Note: the PDK is modified. The flow below ran on ASAP7 with modified .lib files, in which the cells' delays, pin capacitances and power were randomly rescaled. The results are therefore not those of the original ASAP7. The other PDK files (.lef, .gds, wire RC) are unchanged.

==> config.mk <==
export PLATFORM = asap7
export DESIGN_NAME = l2_cache_tag_update
export DESIGN_NICKNAME = d
export VERILOG_FILES = /design/src/rtl/l2_cache_tag_update_pkg.sv /design/src/rtl/l2_cache_tag_update_sweep_fsm.sv /design/src/rtl/l2_cache_tag_update.sv
export SDC_FILE = /design/constraint.sdc
export NUM_CORES = 1
export LEC_CHECK = 0
export BC_NLDM_LIB_FILES = /design/modified/asap7sc7p5t_AO_RVT_FF_nldm_211120.lib /design/modified/asap7sc7p5t_INVBUF_RVT_FF_nldm_220122.lib /design/modified/asap7sc7p5t_OA_RVT_FF_nldm_211120.lib /design/modified/asap7sc7p5t_SIMPLE_RVT_FF_nldm_211120.lib /design/modified/asap7sc7p5t_SEQ_RVT_FF_nldm_220123.lib
export BUFFER_PORTS_ARGS = -buffer_cell BUFx2_ASAP7_75t_R
export CAP_MARGIN = 0
export CORE_AREA = 1 1 45.2 45.4
export CORNER = BC
export DETAILED_ROUTE_END_ITERATION = 10
export DIE_AREA = 0 0 46.2 46.4
export MAX_ROUTING_LAYER = M5
export SYNTH_ARGS = -nofsm -noshare
export SYNTH_HDL_FRONTEND = slang
export SYNTH_SLANG_ARGS = --single-unit
==> constraint.sdc <==
# times in ps, capacitances in fF
create_clock -name clk -period 508 [get_ports clk]
set_input_delay 101.6 -clock clk [delete_from_list [all_inputs] [get_ports clk]]
set_output_delay 101.6 -clock clk [all_outputs]
set_load 1 [all_outputs]
==> src/rtl/l2_cache_tag_update_pkg.sv <==
// Shared types and geometry for the L2 tag-update stage.
// Build option: L2_TAG_PERF_COUNTERS_EN adds hit/miss counters.
package l2_cache_tag_update_pkg;

  localparam int L2_NUM_WAYS   = 8;
  localparam int L2_NUM_SETS   = 256;
  localparam int L2_TAG_WIDTH  = 18;
  localparam int L2_LINE_BYTES = 64;

  localparam int L2_WAY_W  = $clog2(L2_NUM_WAYS);
  localparam int L2_SET_W  = $clog2(L2_NUM_SETS);
  localparam int L2_OFS_W  = $clog2(L2_LINE_BYTES);
  localparam int L2_ADDR_W = L2_TAG_WIDTH + L2_SET_W + L2_OFS_W;
  localparam int L2_LINE_W = L2_LINE_BYTES * 8;

  typedef enum logic [1:0] {
    PKT_LOAD     = 2'd0,
    PKT_STORE    = 2'd1,
    PKT_FLUSH    = 2'd2,
    PKT_PREFETCH = 2'd3
  } l2_pkt_type_t;

  typedef logic [L2_ADDR_W-1:0]    l2_addr_t;
  typedef logic [L2_TAG_WIDTH-1:0] l2_tag_t;
  typedef logic [L2_SET_W-1:0]     l2_set_idx_t;
  typedef logic [L2_WAY_W-1:0]     l2_way_idx_t;
  typedef logic [L2_LINE_W-1:0]    cache_line_data_t;

  typedef struct packed {
    logic         valid;
    l2_pkt_type_t packet_type;
    l2_addr_t     address;
  } l2req_packet_t;

  function automatic l2_tag_t addr_tag(
    input l2_addr_t a
  );
    return a[L2_ADDR_W-1 -: L2_TAG_WIDTH];
  endfunction

  function automatic l2_set_idx_t addr_set(
    input l2_addr_t a
  );
    return a[L2_OFS_W +: L2_SET_W];
  endfunction

endpackage

==> src/rtl/l2_cache_tag_update_sweep_fsm.sv <==
// Whole-cache invalidate sweep: walks every set once,
// yielding the update ports to any valid request.
module l2_sweep_fsm
  import l2_cache_tag_update_pkg::*;
#(
  parameter int NUM_SETS = L2_NUM_SETS,
  localparam int SET_W   = $clog2(NUM_SETS)
) (
  input  logic             clk,
  input  logic             reset,
  input  logic             sweep_start,
  input  logic             hold,
  output logic             sweep_wr,
  output logic [SET_W-1:0] sweep_set,
  output logic             sweep_busy,
  output logic             sweep_done
);

  typedef enum logic {
    S_IDLE  = 1'b0,
    S_SWEEP = 1'b1
  } sweep_state_t;

  localparam logic [SET_W-1:0] LAST = SET_W'(NUM_SETS - 1);

  sweep_state_t     state_q, state_d;
  logic [SET_W-1:0] cnt_q, cnt_d;
  logic             done_q, done_d;

  always_ff @(posedge clk or negedge reset) begin
    if (!reset) begin
      state_q <= S_IDLE;
      cnt_q   <= '0;
      done_q  <= 1'b0;
    end else begin
      state_q <= state_d;
      cnt_q   <= cnt_d;
      done_q  <= done_d;
    end
  end

  always_comb begin
    state_d = state_q;
    cnt_d   = cnt_q;
    done_d  = 1'b0;
    unique case (state_q)
      S_IDLE: begin
        if (sweep_start) begin
          state_d = S_SWEEP;
          cnt_d   = '0;
        end
      end
      S_SWEEP: begin
        if (!hold) begin
          if (cnt_q == LAST) begin
            state_d = S_IDLE;
            cnt_d   = '0;
            done_d  = 1'b1;
          end else begin
            cnt_d = cnt_q + 1'b1;
          end
        end
      end
      default: state_d = S_IDLE;
    endcase
  end

  always_comb begin
    sweep_busy = (state_q == S_SWEEP);
    sweep_wr   = sweep_busy && !hold;
    sweep_set  = cnt_q;
    sweep_done = done_q;
  end

endmodule

==> src/rtl/l2_cache_tag_update.sv <==
// L2 hit detection, tag/dirty/LRU update writer and update-stage register.
// Build option: L2_TAG_PERF_COUNTERS_EN adds perf_l2_hits/perf_l2_misses.
module l2_cache_tag_update
  import l2_cache_tag_update_pkg::*;
#(
  parameter int NUM_WAYS  = L2_NUM_WAYS,
  parameter int NUM_SETS  = L2_NUM_SETS,
  parameter int TAG_WIDTH = L2_TAG_WIDTH,
  localparam int WAY_W    = $clog2(NUM_WAYS),
  localparam int SET_W    = $clog2(NUM_SETS)
) (
  input  logic                               clk,
  input  logic                               reset,
  input  l2req_packet_t                      l2t_request,
  input  logic [NUM_WAYS-1:0]                l2t_valid,
  input  logic [NUM_WAYS-1:0][TAG_WIDTH-1:0] l2t_tag,
  input  logic [NUM_WAYS-1:0]                l2t_dirty,
  input  logic                               l2t_is_l2_fill,
  input  logic [WAY_W-1:0]                   l2t_fill_way,
  input  cache_line_data_t                   l2t_data_from_memory,
  input  logic                               sweep_start,
  output logic [NUM_WAYS-1:0]                l2r_update_tag_en,
  output logic [SET_W-1:0]                   l2r_update_tag_set,
  output logic                               l2r_update_tag_valid,
  output logic [TAG_WIDTH-1:0]               l2r_update_tag_value,
  output logic [NUM_WAYS-1:0]                l2r_update_dirty_en,
  output logic [SET_W-1:0]                   l2r_update_dirty_set,
  output logic                               l2r_update_dirty_value,
  output logic                               l2r_update_lru_en,
  output logic [WAY_W-1:0]                   l2r_update_lru_hit_way,
  output logic                               sweep_busy,
  output logic                               sweep_done,
`ifdef L2_TAG_PERF_COUNTERS_EN
  output logic [31:0]                        perf_l2_hits,
  output logic [31:0]                        perf_l2_misses,
`endif
  output l2req_packet_t                      l2u_request,
  output logic                               l2u_hit,
  output logic [WAY_W-1:0]                   l2u_hit_way,
  output logic                               l2u_is_l2_fill,
  output cache_line_data_t                   l2u_data_from_memory,
  output logic                               l2u_writeback_needed,
  output logic [TAG_WIDTH-1:0]               l2u_writeback_tag
);

  logic [TAG_WIDTH-1:0] req_tag;
  logic [SET_W-1:0]     req_set;
  logic [NUM_WAYS-1:0]  hit;
  logic [WAY_W-1:0]     hit_way;
  logic                 any_hit;
  logic                 is_store;
  logic                 fill_miss;
  logic                 wb_needed;
  logic                 sweep_wr;
  logic [SET_W-1:0]     sweep_set;

  assign req_tag  = addr_tag(l2t_request.address);
  assign req_set  = addr_set(l2t_request.address);
  assign is_store = (l2t_request.packet_type == PKT_STORE);

  always_comb begin
    hit = '0;
    for (int w = 0; w < NUM_WAYS; w++) begin
      hit[w] = l2t_request.valid && l2t_valid[w]
            && (l2t_tag[w] == req_tag);
    end
  end

  always_comb begin
    hit_way = '0;
    for (int w = 0; w < NUM_WAYS; w++) begin
      if (hit[w]) hit_way = hit_way | WAY_W'(w);
    end
  end

  assign any_hit   = |hit;
  assign fill_miss = l2t_request.valid && l2t_is_l2_fill && !any_hit;
  assign wb_needed = fill_miss && l2t_valid[l2t_fill_way]
                  && l2t_dirty[l2t_fill_way];

  l2_sweep_fsm #(
    .NUM_SETS (NUM_SETS)
  ) u_sweep (
    .clk         (clk),
    .reset       (reset),
    .sweep_start (sweep_start),
    .hold        (l2t_request.valid),
    .sweep_wr    (sweep_wr),
    .sweep_set   (sweep_set),
    .sweep_busy  (sweep_busy),
    .sweep_done  (sweep_done)
  );

  // Reset gates every enable so a stray request cannot write metadata.
  always_comb begin
    l2r_update_tag_en      = '0;
    l2r_update_tag_set     = req_set;
    l2r_update_tag_valid   = 1'b0;
    l2r_update_tag_value   = req_tag;
    l2r_update_dirty_en    = '0;
    l2r_update_dirty_set   = req_set;
    l2r_update_dirty_value = 1'b0;
    l2r_update_lru_en      = 1'b0;
    l2r_update_lru_hit_way = hit_way;
    if (reset) begin
      unique case (1'b1)
        any_hit: begin
          l2r_update_lru_en = 1'b1;
          if (is_store) begin
            l2r_update_dirty_en[hit_way] = 1'b1;
            l2r_update_dirty_value       = 1'b1;
          end
        end
        fill_miss: begin
          l2r_update_tag_en[l2t_fill_way]   = 1'b1;
          l2r_update_tag_valid              = 1'b1;
          l2r_update_dirty_en[l2t_fill_way] = 1'b1;
          l2r_update_dirty_value            = is_store;
          l2r_update_lru_en                 = 1'b1;
          l2r_update_lru_hit_way            = l2t_fill_way;
        end
        sweep_wr: begin
          l2r_update_tag_en    = '1;
          l2r_update_tag_set   = sweep_set;
          l2r_update_dirty_en  = '1;
          l2r_update_dirty_set = sweep_set;
        end
        default: ;
      endcase
    end
  end

  always_ff @(posedge clk or negedge reset) begin
    if (!reset) begin
      l2u_request          <= '0;
      l2u_hit              <= 1'b0;
      l2u_hit_way          <= '0;
      l2u_is_l2_fill       <= 1'b0;
      l2u_data_from_memory <= '0;
      l2u_writeback_needed <= 1'b0;
      l2u_writeback_tag    <= '0;
    end else begin
      l2u_request          <= l2t_request;
      l2u_hit              <= any_hit;
      l2u_hit_way          <= fill_miss ? l2t_fill_way : hit_way;
      l2u_is_l2_fill       <= l2t_is_l2_fill;
      l2u_data_from_memory <= l2t_data_from_memory;
      l2u_writeback_needed <= wb_needed;
      l2u_writeback_tag    <= l2t_tag[l2t_fill_way];
    end
  end

`ifdef L2_TAG_PERF_COUNTERS_EN
  always_ff @(posedge clk or negedge reset) begin
    if (!reset) begin
      perf_l2_hits   <= '0;
      perf_l2_misses <= '0;
    end else begin
      if (any_hit)
        perf_l2_hits <= perf_l2_hits + 32'd1;
      if (l2t_request.valid && !any_hit && !l2t_is_l2_fill)
        perf_l2_misses <= perf_l2_misses + 32'd1;
    end
  end
`endif

  a_onehot_hit: assert property (
    @(posedge clk) disable iff (!reset) $onehot0(hit)
  ) else $error("multiple L2 hit ways");

endmodule

==> asap7_excerpts/config.mk <==
# Excerpt of asap7/config.mk
# A value set with ?= is a default, which the design's own settings replace.
export DONT_USE_CELLS          = *x1p*_ASAP7* *xp*_ASAP7*
export DONT_USE_CELLS          += SDF* ICG*
export IO_PLACER_H             ?= M4
export IO_PLACER_V             ?= M5
export PLACE_DENSITY ?= 0.60
export MIN_ROUTING_LAYER       ?= M2
export MIN_CLK_ROUTING_LAYER   ?= M4
export MAX_ROUTING_LAYER       ?= M7
==> asap7_excerpts/tech.lef <==
# Excerpt of asap7/lef/asap7_tech_1x_201209.lef
LAYER M1
  TYPE ROUTING ;
  DIRECTION VERTICAL ;
  PITCH 0.036 ;
  WIDTH 0.018 ;
END M1
LAYER M2
  TYPE ROUTING ;
  DIRECTION HORIZONTAL ;
  WIDTH 0.018 ;
  PITCH 0.045 0.036 ;
END M2
LAYER M3
  TYPE ROUTING ;
  DIRECTION VERTICAL ;
  PITCH 0.036 ;
  WIDTH 0.018 ;
END M3
LAYER M4
  TYPE ROUTING ;
  DIRECTION HORIZONTAL ;
  PITCH 0.048 ;
  WIDTH 0.024 ;
END M4
LAYER M5
  TYPE ROUTING ;
  DIRECTION VERTICAL ;
  PITCH 0.048 ;
  WIDTH 0.024 ;
END M5
LAYER M6
  TYPE ROUTING ;
  DIRECTION HORIZONTAL ;
  PITCH 0.064 ;
  WIDTH 0.032 ;
END M6
LAYER M7
  TYPE ROUTING ;
  DIRECTION VERTICAL ;
  PITCH 0.064 ;
  WIDTH 0.032 ;
  TYPE ROUTING ;
  DIRECTION VERTICAL ;
END M7
# Excerpt of asap7/lef/asap7sc7p5t_28_R_1x_220121a.lef
SITE asap7sc7p5t
  CLASS CORE ;
  SIZE 0.054 BY 0.270 ;
END asap7sc7p5t
==> asap7_excerpts/setRC.tcl <==
# Excerpt of asap7/setRC.tcl
# Resistance in kohm and capacitance in fF, per um of wire. Final timing uses extracted values instead.
set_layer_rc -layer M2 -resistance 4.62311E-02 -capacitance 1.84542E-01
set_layer_rc -layer M3 -resistance 3.63251E-02 -capacitance 1.53955E-01
set_layer_rc -layer M4 -resistance 2.03083E-02 -capacitance 1.89434E-01
set_layer_rc -layer M5 -resistance 1.93005E-02 -capacitance 1.71593E-01
set_layer_rc -layer M6 -resistance 1.18619E-02 -capacitance 1.76146E-01
set_layer_rc -layer M7 -resistance 1.25311E-02 -capacitance 1.47030E-01
set_wire_rc -signal -resistance 3.23151E-02 -capacitance 1.73323E-01
set_wire_rc -clock -resistance 5.13971E-02 -capacitance 1.44549E-01
==> asap7_excerpts/modified/cells.lib <==
/* modified .lib: these are not the original PDK's values */
/* An excerpt, not the whole library; the values are the modified ones that the flow read. Cells:
   for some kinds of gate, the type with the most instances after synthesis of the first run. Some
   cells of the worst setup path after layout of the first run are included. Delay tables are given
   for some arcs of that path, cut to the rows and columns near its slews and loads. Where several
   tables fit an arc's edges, the slowest sets its delay; tables that set no delay on this path are
   left out. The other tables are samples, cut to their first index points. All files have the units
   and conditions of the first. Other cells, attributes and tables are omitted. */
/* /design/modified/asap7sc7p5t_AO_RVT_FF_nldm_211120.lib (modified) */
library (asap7sc7p5t_AO_RVT_FF_nldm_211120) {
  delay_model : table_lookup;
  capacitive_load_unit (1,ff);
  leakage_power_unit : "1pW";
  time_unit : "1ps";
  voltage_unit : "1V";
  input_threshold_pct_fall : 50;
  input_threshold_pct_rise : 50;
  nom_voltage : 0.77;
  output_threshold_pct_fall : 50;
  output_threshold_pct_rise : 50;
  slew_lower_threshold_pct_fall : 10;
  slew_lower_threshold_pct_rise : 10;
  slew_upper_threshold_pct_fall : 90;
  slew_upper_threshold_pct_rise : 90;
  lu_table_template (delay_template_7x7_x1) {
    variable_1 : input_net_transition;
    variable_2 : total_output_net_capacitance;
  }
  cell (AO21x1_ASAP7_75t_R) {
    area : 0.08748;
    leakage_power () {
      value : 65.6121;
    }
    pin (Y) {
      direction : output;
      function : "(A1 * A2) + (B)";
      max_capacitance : 46.08;
    }
    pin (A1) {
      direction : input;
      capacitance : 0.539407;
      rise_capacitance : 0.539407;
      fall_capacitance : 0.532089;
    }
    pin (A2) {
      direction : input;
      capacitance : 0.551731;
      rise_capacitance : 0.551731;
      fall_capacitance : 0.551581;
    }
    pin (B) {
      direction : input;
      capacitance : 0.551983;
      rise_capacitance : 0.545332;
      fall_capacitance : 0.551983;
    }
  }
  cell (AOI21x1_ASAP7_75t_R) {
    area : 0.11664;
    pin (Y) {
      direction : output;
      function : "(!A1 * !B) + (!A2 * !B)";
      max_capacitance : 23.04;
      timing () {
        related_pin : "A2";
        timing_sense : negative_unate;
        timing_type : combinational;
        cell_fall (delay_template_7x7_x1) {
          index_1 ("10, 20");
          index_2 ("0.72, 1.44");
          values ( \
            "8.7307, 10.7258", \
            "10.4038, 12.6591" \
          );
        }
      }
    }
    pin (A1) {
      direction : input;
      capacitance : 1.07862;
      rise_capacitance : 1.06425;
      fall_capacitance : 1.07862;
    }
    pin (A2) {
      direction : input;
      capacitance : 0.9481;
      rise_capacitance : 0.947291;
      fall_capacitance : 0.9481;
    }
    pin (B) {
      direction : input;
      capacitance : 1.08021;
      rise_capacitance : 1.08021;
      fall_capacitance : 1.07804;
    }
  }
}
/* /design/modified/asap7sc7p5t_INVBUF_RVT_FF_nldm_220122.lib (modified) */
library (asap7sc7p5t_INVBUF_RVT_FF_nldm_211120) {
  lu_table_template (delay_template_7x7_x1) {
    variable_1 : input_net_transition;
    variable_2 : total_output_net_capacitance;
  }
  power_lut_template (power_template_7x7_x1) {
    variable_1 : input_transition_time;
    variable_2 : total_output_net_capacitance;
  }
  cell (BUFx2_ASAP7_75t_R) {
    area : 0.0729;
    leakage_power () {
      value : 95.6765;
    }
    pin (Y) {
      direction : output;
      function : "A";
      max_capacitance : 92.16;
      timing () {
        related_pin : "A";
        timing_sense : positive_unate;
        timing_type : combinational;
        cell_rise (delay_template_7x7_x1) {
          index_1 ("5, 10, 20");
          index_2 ("5.76, 11.52, 23.04");
          values ( \
            "23.6737, 33.2185, 51.982", \
            "25.5662, 35.1092, 53.8676", \
            "28.8969, 38.4386, 57.2103" \
          );
        }
      }
    }
    pin (A) {
      direction : input;
      capacitance : 0.559731;
      rise_capacitance : 0.559731;
      fall_capacitance : 0.559405;
    }
  }
  cell (INVx1_ASAP7_75t_R) {
    area : 0.04374;
    leakage_power () {
      value : 30.3331;
    }
    pin (Y) {
      direction : output;
      function : "!A";
      max_capacitance : 46.08;
      timing () {
        related_pin : "A";
        timing_sense : negative_unate;
        timing_type : combinational;
        cell_rise (delay_template_7x7_x1) {
          index_1 ("5, 10");
          index_2 ("0.72, 1.44");
          values ( \
            "5.61139, 7.74504", \
            "7.20825, 9.56193" \
          );
        }
      }
      internal_power () {
        related_pin : "A";
        rise_power (power_template_7x7_x1) {
          index_1 ("5, 10");
          index_2 ("0.72, 1.44");
          values ( \
            "0.131136, 0.135058", \
            "0.126261, 0.128622" \
          );
        }
      }
    }
    pin (A) {
      direction : input;
      capacitance : 0.60167;
      rise_capacitance : 0.601637;
      fall_capacitance : 0.60167;
    }
  }
}
/* /design/modified/asap7sc7p5t_OA_RVT_FF_nldm_211120.lib (modified) */
library (asap7sc7p5t_OA_RVT_FF_nldm_211120) {
  lu_table_template (delay_template_7x7_x1) {
    variable_1 : input_net_transition;
    variable_2 : total_output_net_capacitance;
  }
  cell (OA211x2_ASAP7_75t_R) {
    area : 0.11664;
    leakage_power () {
      value : 115.364;
    }
    pin (Y) {
      direction : output;
      function : "(A1 * B * C) + (A2 * B * C)";
      max_capacitance : 92.16;
      timing () {
        related_pin : "B";
        timing_sense : positive_unate;
        timing_type : combinational;
        when : "(A1 * A2 * C)";
        cell_fall (delay_template_7x7_x1) {
          index_1 ("10, 20");
          index_2 ("5.76, 11.52");
          values ( \
            "37.7289, 46.0844", \
            "41.1446, 49.5584" \
          );
        }
      }
    }
    pin (A1) {
      direction : input;
      capacitance : 0.438344;
      rise_capacitance : 0.434678;
      fall_capacitance : 0.438344;
    }
    pin (A2) {
      direction : input;
      capacitance : 0.462039;
      rise_capacitance : 0.461754;
      fall_capacitance : 0.462039;
    }
    pin (B) {
      direction : input;
      capacitance : 0.353984;
      rise_capacitance : 0.353984;
      fall_capacitance : 0.348536;
    }
    pin (C) {
      direction : input;
      capacitance : 0.362281;
      rise_capacitance : 0.362281;
      fall_capacitance : 0.355705;
    }
  }
}
/* /design/modified/asap7sc7p5t_SIMPLE_RVT_FF_nldm_211120.lib (modified) */
library (asap7sc7p5t_SIMPLE_RVT_FF_nldm_250407) {
  lu_table_template (delay_template_7x7) {
    variable_1 : input_net_transition;
    variable_2 : total_output_net_capacitance;
  }
  power_lut_template (power_template_7x7) {
    variable_1 : input_transition_time;
    variable_2 : total_output_net_capacitance;
  }
  cell (AND2x2_ASAP7_75t_R) {
    area : 0.08748;
    cell_leakage_power : 56.6615;
    leakage_power () {
      value : 56.6615;
    }
    pin (Y) {
      direction : output;
      function : "(A * B)";
      max_capacitance : 92.16;
    }
    pin (A) {
      direction : input;
      capacitance : 0.639046;
      rise_capacitance : 0.639046;
      fall_capacitance : 0.626287;
    }
    pin (B) {
      direction : input;
      capacitance : 0.652022;
      rise_capacitance : 0.651037;
      fall_capacitance : 0.652022;
    }
  }
  cell (AND4x1_ASAP7_75t_R) {
    area : 0.10206;
    pin (Y) {
      direction : output;
      function : "(A * B * C * D)";
      max_capacitance : 46.08;
      timing () {
        related_pin : "B";
        timing_sense : positive_unate;
        timing_type : combinational;
        cell_fall (delay_template_7x7) {
          index_1 ("5, 10, 20");
          index_2 ("1.44, 2.88");
          values ( \
            "12.5268, 15.9236", \
            "14.1531, 17.5627", \
            "16.8432, 20.2878" \
          );
        }
      }
    }
    pin (A) {
      direction : input;
      capacitance : 0.743077;
      rise_capacitance : 0.741718;
      fall_capacitance : 0.743077;
    }
    pin (B) {
      direction : input;
      capacitance : 0.693661;
      rise_capacitance : 0.693661;
      fall_capacitance : 0.681747;
    }
    pin (C) {
      direction : input;
      capacitance : 0.691685;
      rise_capacitance : 0.691685;
      fall_capacitance : 0.678714;
    }
    pin (D) {
      direction : input;
      capacitance : 0.711963;
      rise_capacitance : 0.711963;
      fall_capacitance : 0.698168;
    }
  }
  cell (NAND2x1_ASAP7_75t_R) {
    area : 0.08748;
    cell_leakage_power : 55.4973;
    leakage_power () {
      value : 55.4973;
    }
    pin (Y) {
      direction : output;
      function : "(!A) + (!B)";
      max_capacitance : 46.08;
      timing () {
        related_pin : "A";
        timing_sense : negative_unate;
        timing_type : combinational;
        cell_rise (delay_template_7x7) {
          index_1 ("10, 20, 40");
          index_2 ("1.44, 2.88, 5.76");
          values ( \
            "11.6364, 15.6333, 23.4608", \
            "14.9847, 19.1393, 26.9809", \
            "19.9641, 25.3773, 34.1598" \
          );
        }
      }
    }
    pin (A) {
      direction : input;
      capacitance : 1.23004;
      rise_capacitance : 1.23004;
      fall_capacitance : 1.19165;
    }
    pin (B) {
      direction : input;
      capacitance : 1.23183;
      rise_capacitance : 1.22999;
      fall_capacitance : 1.23183;
    }
  }
  cell (NOR2x1_ASAP7_75t_R) {
    area : 0.08748;
    cell_leakage_power : 53.6713;
    leakage_power () {
      value : 53.6713;
    }
    pin (Y) {
      direction : output;
      function : "(!A * !B)";
      max_capacitance : 46.08;
      timing () {
        related_pin : "A";
        timing_sense : negative_unate;
        timing_type : combinational;
        cell_rise (delay_template_7x7) {
          index_1 ("5, 10");
          index_2 ("0.72, 1.44");
          values ( \
            "6.17799, 7.89804", \
            "7.28769, 9.06264" \
          );
        }
      }
    }
    pin (A) {
      direction : input;
      capacitance : 1.08944;
      rise_capacitance : 1.05275;
      fall_capacitance : 1.08944;
    }
    pin (B) {
      direction : input;
      capacitance : 1.10419;
      rise_capacitance : 1.10419;
      fall_capacitance : 1.10223;
    }
  }
  cell (OR3x1_ASAP7_75t_R) {
    area : 0.08748;
    cell_leakage_power : 72.0786;
    leakage_power () {
      value : 72.0786;
    }
    pin (Y) {
      direction : output;
      function : "(A) + (B) + (C)";
      max_capacitance : 46.08;
    }
    pin (A) {
      direction : input;
      capacitance : 0.777897;
      rise_capacitance : 0.777897;
      fall_capacitance : 0.776436;
    }
    pin (B) {
      direction : input;
      capacitance : 0.729693;
      rise_capacitance : 0.715737;
      fall_capacitance : 0.729693;
    }
    pin (C) {
      direction : input;
      capacitance : 0.769059;
      rise_capacitance : 0.753464;
      fall_capacitance : 0.769059;
    }
  }
  cell (OR5x1_ASAP7_75t_R) {
    area : 0.11664;
    pin (Y) {
      direction : output;
      function : "(A) + (B) + (C) + (D) + (E)";
      max_capacitance : 46.08;
      timing () {
        related_pin : "A";
        timing_sense : positive_unate;
        timing_type : combinational;
        cell_fall (delay_template_7x7) {
          index_1 ("10, 20");
          index_2 ("1.44, 2.88, 5.76, 11.52");
          values ( \
            "34.2224, 40.3002, 50.3361, 67.7209", \
            "37.183, 43.2478, 53.279, 70.6464" \
          );
        }
      }
    }
    pin (A) {
      direction : input;
      capacitance : 0.675135;
      rise_capacitance : 0.675135;
      fall_capacitance : 0.672869;
    }
    pin (B) {
      direction : input;
      capacitance : 0.621749;
      rise_capacitance : 0.60819;
      fall_capacitance : 0.621749;
    }
    pin (C) {
      direction : input;
      capacitance : 0.619364;
      rise_capacitance : 0.605147;
      fall_capacitance : 0.619364;
    }
    pin (D) {
      direction : input;
      capacitance : 0.619847;
      rise_capacitance : 0.604526;
      fall_capacitance : 0.619847;
    }
    pin (E) {
      direction : input;
      capacitance : 0.668362;
      rise_capacitance : 0.652065;
      fall_capacitance : 0.668362;
    }
  }
  cell (TIEHIx1_ASAP7_75t_R) {
    area : 0.04374;
    cell_leakage_power : 0.89944;
    leakage_power () {
      value : 0.89944;
    }
    pin (H) {
      direction : output;
      function : "1";
    }
  }
  cell (XOR2x2_ASAP7_75t_R) {
    area : 0.16038;
    cell_leakage_power : 104.095;
    leakage_power () {
      value : 104.095;
    }
    pin (Y) {
      direction : output;
      function : "(A * !B) + (!A * B)";
      max_capacitance : 92.16;
      timing () {
        related_pin : "B";
        timing_sense : non_unate;
        timing_type : combinational;
        cell_fall (delay_template_7x7) {
          index_1 ("20, 40, 80");
          index_2 ("1.44, 2.88");
          values ( \
            "19.6178, 21.8825", \
            "23.0692, 25.3851", \
            "28.2323, 30.6657" \
          );
        }
      }
      internal_power () {
        related_pin : "B";
        rise_power (power_template_7x7) {
          index_1 ("5, 10, 20");
          index_2 ("1.44, 2.88, 5.76");
          values ( \
            "1.5096, 1.52537, 1.55138", \
            "1.49531, 1.51426, 1.53485", \
            "1.48721, 1.50499, 1.52805" \
          );
        }
      }
    }
    pin (A) {
      direction : input;
      capacitance : 1.06553;
      rise_capacitance : 0.983029;
      fall_capacitance : 1.06553;
    }
    pin (B) {
      direction : input;
      capacitance : 1.15746;
      rise_capacitance : 1.15746;
      fall_capacitance : 1.15046;
    }
  }
}
/* /design/modified/asap7sc7p5t_SEQ_RVT_FF_nldm_220123.lib (modified) */
library (asap7sc7p5t_SEQ_RVT_FF_nldm_220123) {
  lu_table_template (delay_template_7x7) {
    variable_1 : input_net_transition;
    variable_2 : total_output_net_capacitance;
  }
  power_lut_template (passive_power_template_7x1) {
    variable_1 : input_transition_time;
  }
  cell (DFFASRHQNx1_ASAP7_75t_R) {
    area : 0.37908;
    leakage_power () {
      value : 150.63;
    }
    pin (QN) {
      direction : output;
      function : "IQN";
      max_capacitance : 46.08;
      timing () {
        related_pin : "CLK";
        timing_sense : non_unate;
        timing_type : rising_edge;
        cell_rise (delay_template_7x7) {
          index_1 ("5, 10, 20");
          index_2 ("0.72, 1.44");
          values ( \
            "37.3133, 40.8806", \
            "38.8436, 42.421", \
            "41.5785, 45.1563" \
          );
        }
      }
    }
    pin (CLK) {
      direction : input;
      capacitance : 0.543404;
      rise_capacitance : 0.543404;
      fall_capacitance : 0.543195;
      internal_power () {
        when : "(!D * !RESETN * !SETN * !QN)";
        rise_power (passive_power_template_7x1) {
          index_1 ("5, 10, 20");
          values ( \
            "0.277635, 0.273618, 0.269727" \
          );
        }
      }
    }
    pin (D) {
      direction : input;
      capacitance : 0.673303;
      rise_capacitance : 0.673303;
      fall_capacitance : 0.670152;
    }
    pin (RESETN) {
      direction : input;
      capacitance : 0.867142;
      rise_capacitance : 0.867142;
      fall_capacitance : 0.864327;
    }
    pin (SETN) {
      direction : input;
      capacitance : 1.25762;
      rise_capacitance : 1.25508;
      fall_capacitance : 1.25762;
    }
    ff (IQN,IQNN) {
      clear : "!SETN";
      clocked_on : "CLK";
      next_state : "!D";
      preset : "!RESETN";
    }
  }
}
(results with the modified .lib)
Word level (Yosys, flattened, before mapping)
Cells that the tools add are included.
{ "classes": {"addsub": 1, "order_cmp": 4, "n_eq_ne": 12, "mux": 44, "bitwise": 1, "n_reduce_logical": 28} }
{ "ops": {"columns": ["cell", "count"], "rows": [
  ["$eq A18 B18 Y1", 8],
  ["$mux W8", 8],
  ["$bmux W18 S3", 1],
  ["$pmux W8 S2", 2],
  ["$pmux W8 S3", 1],
  ["$logic_and A1 B1 Y1", 23],
  ["$mux W18", 1],
  ["$mux W3", 6],
  ["$mux W1", 17],
  ["$reduce_or A9 Y1", 1],
  ["$add A8 B1 Y8 const B", 1],
  ["$eq A8 B8 Y1 const B", 1],
  ["$lt A3 B4 Y1 const B", 2],
  ["$reduce_or A8 Y1", 1],
  ["$bmux W1 S3", 2],
  ["$demux W1 S3", 2],
  ["$ge A3 B1 Y1 const B", 2],
  ["$mux W2", 2],
  ["$ne A2 B2 Y1 const B", 2],
  ["$pmux W1 S2", 2],
  ["$eq A2 B1 Y1 const B", 1],
  ["$logic_not A1 Y1", 2],
  ["$reduce_and A2 Y1", 1],
  ["$not A1 Y1", 1]
]} }
{ "totals": {"regBits": 581, "inputBits": 714, "output_inout_bits": 629} }

Depth between registers and ports, before layout
Gate-level depths: netlist of the first run.
{ "depth": {"word_depth": 16, "depth_mapped": 11, "ltp_nobuf": 9} }

By module
From an unflattened synthesis of the first run, not the netlist that was laid out.
{ "hier_totals": {"cells_unflattened": 1900, "area_unflattened_um2": 319.375} }
{ "modules_own_cells": {"columns": ["module", "n_inst", "cells_per_inst", "area_per_inst_um2", "seq_area_each_um2"], "rows": [
  ["l2_cache_tag_update", 1, 1843, 311.443, 216.455],
  ["l2_sweep_fsm", 1, 57, 7.932, 3.791]
]} }

Worst setup path before layout of the first run
OpenSTA, ideal clock, no wires.
{ "synth_path": {"path_type": "input to output", "startpoint": "in l2t_request[21] in the netlist's numbering", "endpoint": "out l2r_update_dirty_en[0]", "arrival_ps": 353.3, "required_ps": 406.4, "path_slack_ps": 53.1, "cell_stages": 10, "path_buffers": 2, "cell_sequence": "BUFx3 -> XOR2x2 -> OR4x1 -> OR5x1 -> OR3x1 -> AND4x2 -> AND3x1 -> BUFx6f -> AO31x2 -> AOI21x1"} }
{ "synth_via": {"elab_chain_cells": 16} }
{ "synth_lines": {"columns": ["element", "line_no", "source"], "rows": [
  ["from (decl)", "l2_cache_tag_update.sv:14", "input l2req_packet_t l2t_request,"],
  ["$eq A18 B18 Y1", "l2_cache_tag_update.sv:65", "&& (l2t_tag[w] == req_tag);"],
  ["$logic_and A1 B1 Y1", "l2_cache_tag_update.sv:65", null],
  ["$mux W1", "l2_cache_tag_update.sv:72", "if (hit[w]) hit_way = hit_way | WAY_W'(w);"],
  ["$mux W2 (2 in a row)", "l2_cache_tag_update.sv:72", null],
  ["$mux W3 (4 in a row)", "l2_cache_tag_update.sv:72", null],
  ["$lt A3 B4 Y1 (implied by the code) / $ge A3 B1 Y1 (equally long branches)", "l2_cache_tag_update.sv:110", "l2r_update_dirty_en[hit_way] = 1'b1;"],
  ["$logic_and A1 B1 Y1 (implied by the code)", "l2_cache_tag_update.sv:110", null],
  ["$mux W1 (implied by the code)", "l2_cache_tag_update.sv:110", null],
  ["$demux W1 S3", "l2_cache_tag_update.sv:110", null],
  ["$mux W8", "l2_cache_tag_update.sv:109", "if (is_store) begin"],
  ["$pmux W8 S3 (*)", "l2_cache_tag_update.sv:106", "unique case (1'b1)"],
  ["$mux W8 (*)", "l2_cache_tag_update.sv:105", "if (reset) begin"],
  ["to (decl)", "l2_cache_tag_update.sv:26", "output logic [NUM_WAYS-1:0] l2r_update_dirty_en,"]
]} }
Every way passes the cells marked *; elsewhere a longest branch is shown, timed or not.

Worst setup path in the final report of the first run
{ "layout_path": {"startpoint": "in l2t_request[27] in the netlist's numbering", "endpoint": "out l2r_update_dirty_en[4]"} }
Same word-level chain as after synthesis.

Cells and area after synthesis of the first run, for the excerpt's cell types
{ "synth_cells_by_type": {"columns": ["lib_cell", "count", "total_area_um2"], "rows": [
  ["INVx1", 653, 28.562],
  ["DFFASRHQNx1", 581, 220.245],
  ["AO21x1", 84, 7.348],
  ["BUFx2", 75, 5.468],
  ["XOR2x2", 72, 11.547],
  ["NAND2x1", 58, 5.074],
  ["OA211x2", 52, 6.065],
  ["AND2x2", 51, 4.461],
  ["OR3x1", 27, 2.362],
  ["NOR2x1", 26, 2.274],
  ["AOI21x1", 12, 1.400],
  ["AND4x1", 12, 1.225],
  ["OR5x1", 7, 0.816],
  ["TIEHIx1", 1, 0.044],
  ["types not in the excerpt (26)", 189, 23.138],
  ["all cells", 1900, 320.031]
]} }

Worst setup path after layout of the first run, arc by arc
Loads are pin plus wire capacitance. Wire resistance can move a delay away from a plain table lookup.
{ "layout_launch": {"path_type": "input to output", "port_arrival_ps": 101.6} }
{ "layout_arcs": {"columns": ["lib_cell", "arc", "edge_in_out", "wire_delay_in_ps", "in_slew_ps", "load_fF", "arc_delay_ps", "t_out_ps"], "rows": [
  ["BUFx2", "A -> Y", "rise -> rise", 0.0, 0.1, 7.96, 24.8, 126.4],
  ["XOR2x2", "B -> Y", "rise -> fall", 1.0, 34.4, 0.80, 21.1, 148.5],
  ["OR4x1", "C -> Y", "fall -> fall", 0.1, 6.4, 1.93, 34.9, 183.4],
  ["OR5x1", "E -> Y", "fall -> fall", 0.5, 19.7, 1.33, 42.9, 226.9],
  ["OR5x1", "A -> Y", "fall -> fall", 0.2, 17.4, 3.08, 42.8, 269.8],
  ["BUFx3", "A -> Y", "fall -> fall", 1.0, 29.1, 2.61, 24.9, 295.7],
  ["AND4x1", "B -> Y", "fall -> fall", 0.2, 10.5, 2.84, 17.2, 313.1],
  ["OA211x2", "B -> Y", "fall -> fall", 0.7, 17.0, 6.42, 40.3, 354.2],
  ["NAND2x1", "A -> Y", "fall -> rise", 1.8, 27.5, 1.57, 17.2, 373.2],
  ["AOI21x1", "A2 -> Y", "rise -> fall", 0.3, 19.0, 0.85, 10.6, 384.1],
  ["BUFx2", "A -> Y", "fall -> fall", 0.1, 18.8, 1.31, 21.6, 405.8]
]} }
{ "layout_capture": {"arrival_ps": 405.9, "required_ps": 406.4, "path_slack_ps": 0.5} }

(results with the modified .lib)
==> run metrics, run 1 <==
status complete, but fails checks; violations in the final reports slew limit; CTS sink cnt between 500 and 600; Slew Limit Fails 62; highest-count cells in the layout ignoring fill and taps BUFx2, INVx1, DFFASRHQNx1, TIEHIx1, AO21x1; filler instances between 8000 and 9000; Storage cell area roughly 220 µm²; Die Span Y approximately 46 µm; M3 wire len 8.18 mm; htree depth 2; Post-DP HPWL 16.2 mm; first-pass GRT wire length between 20 and 25 mm; proportion of synthesized flip-flops having asynchronous set or reset 1.00; Slew HR -0.206; # setup viols final 0; number of design rule violations left after detail routing 0; latest clock arrival within the worst-skew pair slightly below 90 ps; vias per inst 6.27; IR Drop Worst-Case VDD approximately 2.8 mV; RePlAce Congestion 0.812; maximum clock rate between 1.5 and 2 GHz; CORE AREA around 2000 µm²; Die Area between 2000 and 2500 µm²; antenna diode count 0; largest net degree at the start of global routing between 100 and 150; vias in the first global route roughly 26000; shortest period the worst path allows around 500 ps; antenna viol nets, final 0; detailed-route via count between 20000 and 30000; worst path cell trace BUFx2, XOR2x2, OR4x1, OR5x1, OR5x1, BUFx3, AND4x1, OA211x2, NAND2x1, AOI21x1, BUFx2; number of synthesized register bits just under 600; Iter 0 DRT Violations slightly below 700; M4 wire len approximately 3.3 mm; Reg2Reg Setup Slack slightly below 300 ps; WL/cell between 4 and 5 µm; Worst Skew 2.01 ps; Rows between 150 and 200; Clock Tree Root BUFx16f; Avg Synthesized Cell Area between 0.15 and 0.2 µm²; data required time of the critical path approximately 400 ps; Max stage delay on crit path 43 ps; Worst-path clk slew roughly 19 ps; total iterations of the first detailed-routing run 4; biggest fanout along the worst timing path 6; hold slack around 12 ps; fraction of the yosys area taken by sequential cells 0.688; startpoint types input pin; LEAKAGE roughly 210 nW; final worst path period share 0.999; buffer and inverter count on the worst path 3; area of the mapped netlist 320 µm²; TritonCTS clock tree done; ports placed on the boundary around 1300; global-route congestion overflow total 0; sum of routed wire length over all layers about 19 mm; Worst setup EP type output pin; final net count approximately 4800; WL M2 roughly 5.5 mm; most frequently used flop master after synthesis DFFASRHQNx1; CTS max path bufs 3; share of final-layout standard cells stronger than drive strength 1 0.485; CTS buffer count 37; Unique masters post-synth 40; worst min-delay path class in2reg; overall track demand over capacity in global routing 0.131; floorplan die width approximately 46 µm; RSZ-0062 raised after global routing false; Final Hold Fails 0; most common cell after layout, fill and taps aside BUFx2; cell family with the largest share of critical-path delay simple AND/OR/NAND/NOR gates; total power density per cell area between 6000 and 7000 nW/µm²; number of maximum-capacitance violations 0; Data arrival, critical path around 410 ps; initial core utilization 0.164; final design utilization 0.254; Buffers on Ports roughly 1300; worst slew pin tran 386 ps; count of yosys warnings during synthesis 1; cell with the largest stage delay on the worst path OR5x1; footprint of the multi-input gates approximately 64 µm²; final-layout setup total negative slack 0 ps; critical path start-end classification in2out; area growth from synthesis to layout 55.0%; synthesized instance count 1900
[where the power goes]
group	switching [mW]	internal (mW)	total (mW)	leakage, nW
registers	0.0448	1.21	1.25	54.6
logic	0.364	0.285	0.649	131
clock network	0.730	0.765	1.50	21.1
[metal layers]
metal | part of all wire | vias up | track usage
M1 | - | 9374 | -
M2 | 0.29 | 15477 | 0.177
M3 | 0.44 | 2982 | 0.189
M4 | 0.18 | 836 | 0.0822
M5 | 0.091 | 0 | 0.0527
M6 | 0 | 0 | -
M7 | 0 | - | -
[final timing paths]
check	startpoint	end	depth (start not counted)
setup / recovery	l2t_request[27]	l2r_update_dirty_en[4]	11
hold / removal	l2t_data_from_memory[287]	l2u_data_from_memory[287]$_DFF_PN0_	1
setup reg to reg	u_sweep.sweep_set[0]$_DFFE_PN0P_	u_sweep.sweep_set[7]$_DFFE_PN0P_	4
hold reg to reg	u_sweep.sweep_set[7]$_DFFE_PN0P_	u_sweep.sweep_done$_DFF_PN0_	1
max in group asynchronous	reset	l2u_data_from_memory[371]$_DFF_PN0_	3
min in group asynchronous	reset	l2u_data_from_memory[459]$_DFF_PN0_	1
[area by class of cell]
cell class	count	area share
Tie cell	581	0.0512
Sequential cell	581	0.444
Inverter	656	0.0580
Clock buffer	50	0.0349
Multi-Input combinational cell	575	0.129
Timing Repair Buffer	1701	0.252
Clock inverter	18	0.00594
Tap cell	411	0.0242
[worst reg2reg max path, stage by stage (launching register included)]
cell and delay [ps]:
DFFASRHQNx1 61, OR4x1 49, OR3x1 42, OR3x1 29, AO32x1 29
[state kept, by name, summed over array words and instances, names as in the netlist]
register and flops:
l2u_data_from_memory 512, l2u_hit 1, l2u_hit_way 3, l2u_is_l2_fill 1, l2u_request 35, l2u_writeback_needed 1
l2u_writeback_tag 18, u_sweep.sweep_busy 1, u_sweep.sweep_done 1, u_sweep.sweep_set 8
[stage by stage]
step	total power [mW]	worst slack [ps]	cells	area, µm²
floorplan	1.54	53.1	2480	345
global placement	1.88	6.03	4192	453
detailed placement	1.89	4.52	4192	453
CTS	3.43	3.25	4572	496
global route	3.52	0.0795	4573	496
finish	3.40	0.467	4573	496
[what timing repair did]
item,in CTS,in global routing
setup endpoints to repair,0,6
endpoints found under the hold margin,312,0
hold buffers,312,0
setup buffers,0,1
gates resized for setup,0,1
[cell usage after synthesis (2+ instances only)]
| cell | n | share of area |
|---|---|---|
| AOI22x1 | 11 | 0.0050 |
| OA22x2 | 2 | 0.00091 |
| AOI21x1 | 12 | 0.0044 |
| BUFx2 | 75 | 0.017 |
| OR2x2 | 19 | 0.0052 |
| BUFx6f | 5 | 0.0023 |
| INVx1 | 653 | 0.089 |
| INVx2 | 2 | 0.00036 |
| AO221x1 | 3 | 0.0014 |
| OA21x2 | 20 | 0.0064 |
| XNOR2x2 | 21 | 0.011 |
| AO21x1 | 84 | 0.023 |
| AND5x1 | 3 | 0.0011 |
| AND2x2 | 51 | 0.014 |
| DFFASRHQNx1 | 581 | 0.69 |
| BUFx3 | 5 | 0.0014 |
| OR3x1 | 27 | 0.0074 |
| OAI21x1 | 14 | 0.0051 |
| AND3x1 | 9 | 0.0025 |
| OR4x1 | 25 | 0.0080 |
| OAI22x1 | 9 | 0.0041 |
| OR5x1 | 7 | 0.0026 |
| NOR2x1 | 26 | 0.0071 |
| AO222x2 | 5 | 0.0027 |
| OA211x2 | 52 | 0.019 |
| NAND2x1 | 58 | 0.016 |
| AO22x1 | 20 | 0.0082 |
| BUFx4f | 2 | 0.00073 |
| NOR3x1 | 6 | 0.0030 |
| XOR2x2 | 72 | 0.036 |
| AND4x1 | 12 | 0.0038 |
[cell families (layout without fill, tap and decap cells)]
logic type | count (synthesis) | count (layout) | share of synthesized area
flops | 581 | 581 | 0.688
other cells | 1 | 581 | 0.000137
xor+xnor | 93 | 93 | 0.0466
simple gates | 247 | 247 | 0.0720
buf+inv | 743 | 2425 | 0.111
compound gates | 235 | 235 | 0.0817
(Power assumes the default switching activity.)
==> run 2: changes to the inputs <==
--- a/config.mk
+++ b/config.mk
@@ -8,11 +8,13 @@
 export BC_NLDM_LIB_FILES = /design/modified/asap7sc7p5t_AO_RVT_FF_nldm_211120.lib /design/modified/asap7sc7p5t_INVBUF_RVT_FF_nldm_220122.lib /design/modified/asap7sc7p5t_OA_RVT_FF_nldm_211120.lib /design/modified/asap7sc7p5t_SIMPLE_RVT_FF_nldm_211120.lib /design/modified/asap7sc7p5t_SEQ_RVT_FF_nldm_220123.lib
 export BUFFER_PORTS_ARGS = -buffer_cell BUFx2_ASAP7_75t_R
 export CAP_MARGIN = 0
-export CORE_AREA = 1 1 45.2 45.4
+export CORE_AREA = 1 1 44.4 44.6
 export CORNER = BC
 export DETAILED_ROUTE_END_ITERATION = 10
-export DIE_AREA = 0 0 46.2 46.4
+export DIE_AREA = 0 0 45.4 45.6
 export MAX_ROUTING_LAYER = M5
+export PLACE_DENSITY = 0.45
+export SETUP_SLACK_MARGIN = 2.0
 export SYNTH_ARGS = -nofsm -noshare
 export SYNTH_HDL_FRONTEND = slang
 export SYNTH_SLANG_ARGS = --single-unit
(results with the modified .lib)
==> run 2 against run 1 <==
The flow now finishes without violations. Wire length shrank 7.9%. Maximum frequency grew 1.5%. Highest routed layer unchanged. Largest power group unchanged. Largest cell class unchanged. Via count shrank 4.1%.
==> run metrics, run 2 (same netlist as run 1, synthesis figures left out) <==
number of flip-flops in the largest register 512; top flop regs l2u_data_from_memory (512), l2u_request (35), l2u_writeback_tag (18); htree depth 2; WL/cell 3.85 µm; RePlAce Congestion between 0.6 and 0.7; min setup slack post-route between 7 and 8 ps; Worst-path clk slew ~20 ps; Data arrival, critical path ~400 ps; data required time of the critical path approximately 410 ps; CTS buffer count 37; number of maximum-capacitance violations 0; sum of routed wire length over all layers about 17 mm; Iter 0 DRT Violations roughly 630; hold slack 13.8 ps; startpoint types input pin; register containing the most flip-flops in the final layout l2u_data_from_memory; final net count about 4800; detailed-route via count 27503; final worst path period share 0.984; # setup viols final 0; IR Drop Worst-Case VDD roughly 5.8 mV; overall power after layout approximately 3.3 mW; number of design rule violations left after detail routing 0; ports placed on the boundary ~1300; Die Area roughly 2100 µm²; floorplan die width around 45 µm; biggest fanout along the worst timing path 9; first-pass GRT wire length roughly 22 mm; worst min-delay path class in2reg; critical path start-end classification in2out; maximum clock rate 2.00 GHz; global-route congestion overflow total 0; RSZ-0062 raised after global routing false; shortest period the worst path allows ~500 ps; largest net degree at the start of global routing 91; CORE AREA ~1900 µm²; CTS max path bufs 3; final-layout setup total negative slack 0 ps; Final Hold Fails 0; Buffers on Ports approximately 1300; most common cell after layout, fill and taps aside BUFx2; Worst setup EP type output pin; antenna viol nets, final 0; vias per inst ~6.2; Die Span Y about 46 µm; LEAKAGE 203 nW; initial core utilization 0.170; Post-DP HPWL about 15 mm; Rows approximately 160; highest-count cells in the layout ignoring fill and taps BUFx2, INVx1, DFFASRHQNx1, TIEHIx1, AO21x1; Setup Slack @ Placement -2.20 ps; final design utilization 0.259; Slew Limit Fails 0; Worst Skew roughly 1.2 ps; Slew HR 0.178; TritonCTS clock tree done; latest clock arrival within the worst-skew pair 88 ps; status finished clean; worst slew pin tran ~260 ps; CTS sink cnt 581; total power density per cell area ~7000 nW/µm²; antenna diode count 0; area growth from synthesis to layout 52.7%; vias in the first global route ~25000; share of final-layout standard cells stronger than drive strength 1 0.473; total iterations of the first detailed-routing run 5; overall track demand over capacity in global routing 0.124; Clock Tree Root BUFx16f
==> run 2: stage by stage <==
stage	instances	cell area, µm²
after CTS	4467	489
after detailed placement	4194	454
after floorplan	2480	345
after global routing	4467	489
final	4467	489
after global placement	4194	454
==> run 2: layout make-up <==
class,count,area (µm²)
fill,8581,1400
sequential,581,220
timing repair buffer,1604,118
multi-input combinational,575,64.1
inverter,656,28.8
tie,581,25.4
clock buffer,46,16.4
tap,403,11.8
clock inverter,21,3.62
==> run 2: per-layer routing <==
layer | global-route usage | vias to the layer above | part of all wire | wire, µm
M1 | - | 9179 | - | -
M2 | 0.169 | 15043 | 0.30 | 5190
M3 | 0.189 | 2476 | 0.46 | 7910
M4 | 0.0695 | 805 | 0.16 | 2710
M5 | 0.0447 | 0 | 0.080 | 1380
M6 | - | 0 | 0 | 0
M7 | - | - | 0 | 0
==> run 2: worst paths after layout <==
kind	startpoint	endpoint	slack (ps)	cells past startpoint
setup / recovery	l2t_request[31]	l2r_update_dirty_en[0]	8	11
hold / removal	l2t_data_from_memory[461]	l2u_data_from_memory[461]$_DFF_PN0_	14	1
setup reg to reg	u_sweep.sweep_set[0]$_DFFE_PN0P_	u_sweep.sweep_set[7]$_DFFE_PN0P_	294	4
hold reg to reg	u_sweep.sweep_set[7]$_DFFE_PN0P_	u_sweep.sweep_done$_DFF_PN0_	50	1
max in group asynchronous	reset	l2u_data_from_memory[156]$_DFF_PN0_	239	4
min in group asynchronous	reset	l2u_writeback_tag[15]$_DFF_PN0_	32	2
==> run 2: what timing repair did <==
item,CTS,global route
setup buffers,1,0
hold endpoints to repair,210,0
hold buffers,205,0
pin swaps,1,1
gates resized for setup,1,1
setup endpoints to repair,2,2
==> run 2: where the power goes <==
| group | switching [mW] | internal, mW | leakage (nW) |
|---|---|---|---|
| registers | 0.0462 | 1.21 | 54.6 |
| logic | 0.349 | 0.276 | 128 |
| clock network | 0.731 | 0.732 | 20.2 |
==> run 2: worst max-delay path: stages <==
cell and delay, ps:
BUFx3 23, XOR2x2 24, OR4x1 27, OR5x1 44
OR5x1 44, BUFx3 25, AND4x1 15, OA211x2 38
NAND2x1 15, AOI21x1 11, BUFx2 22
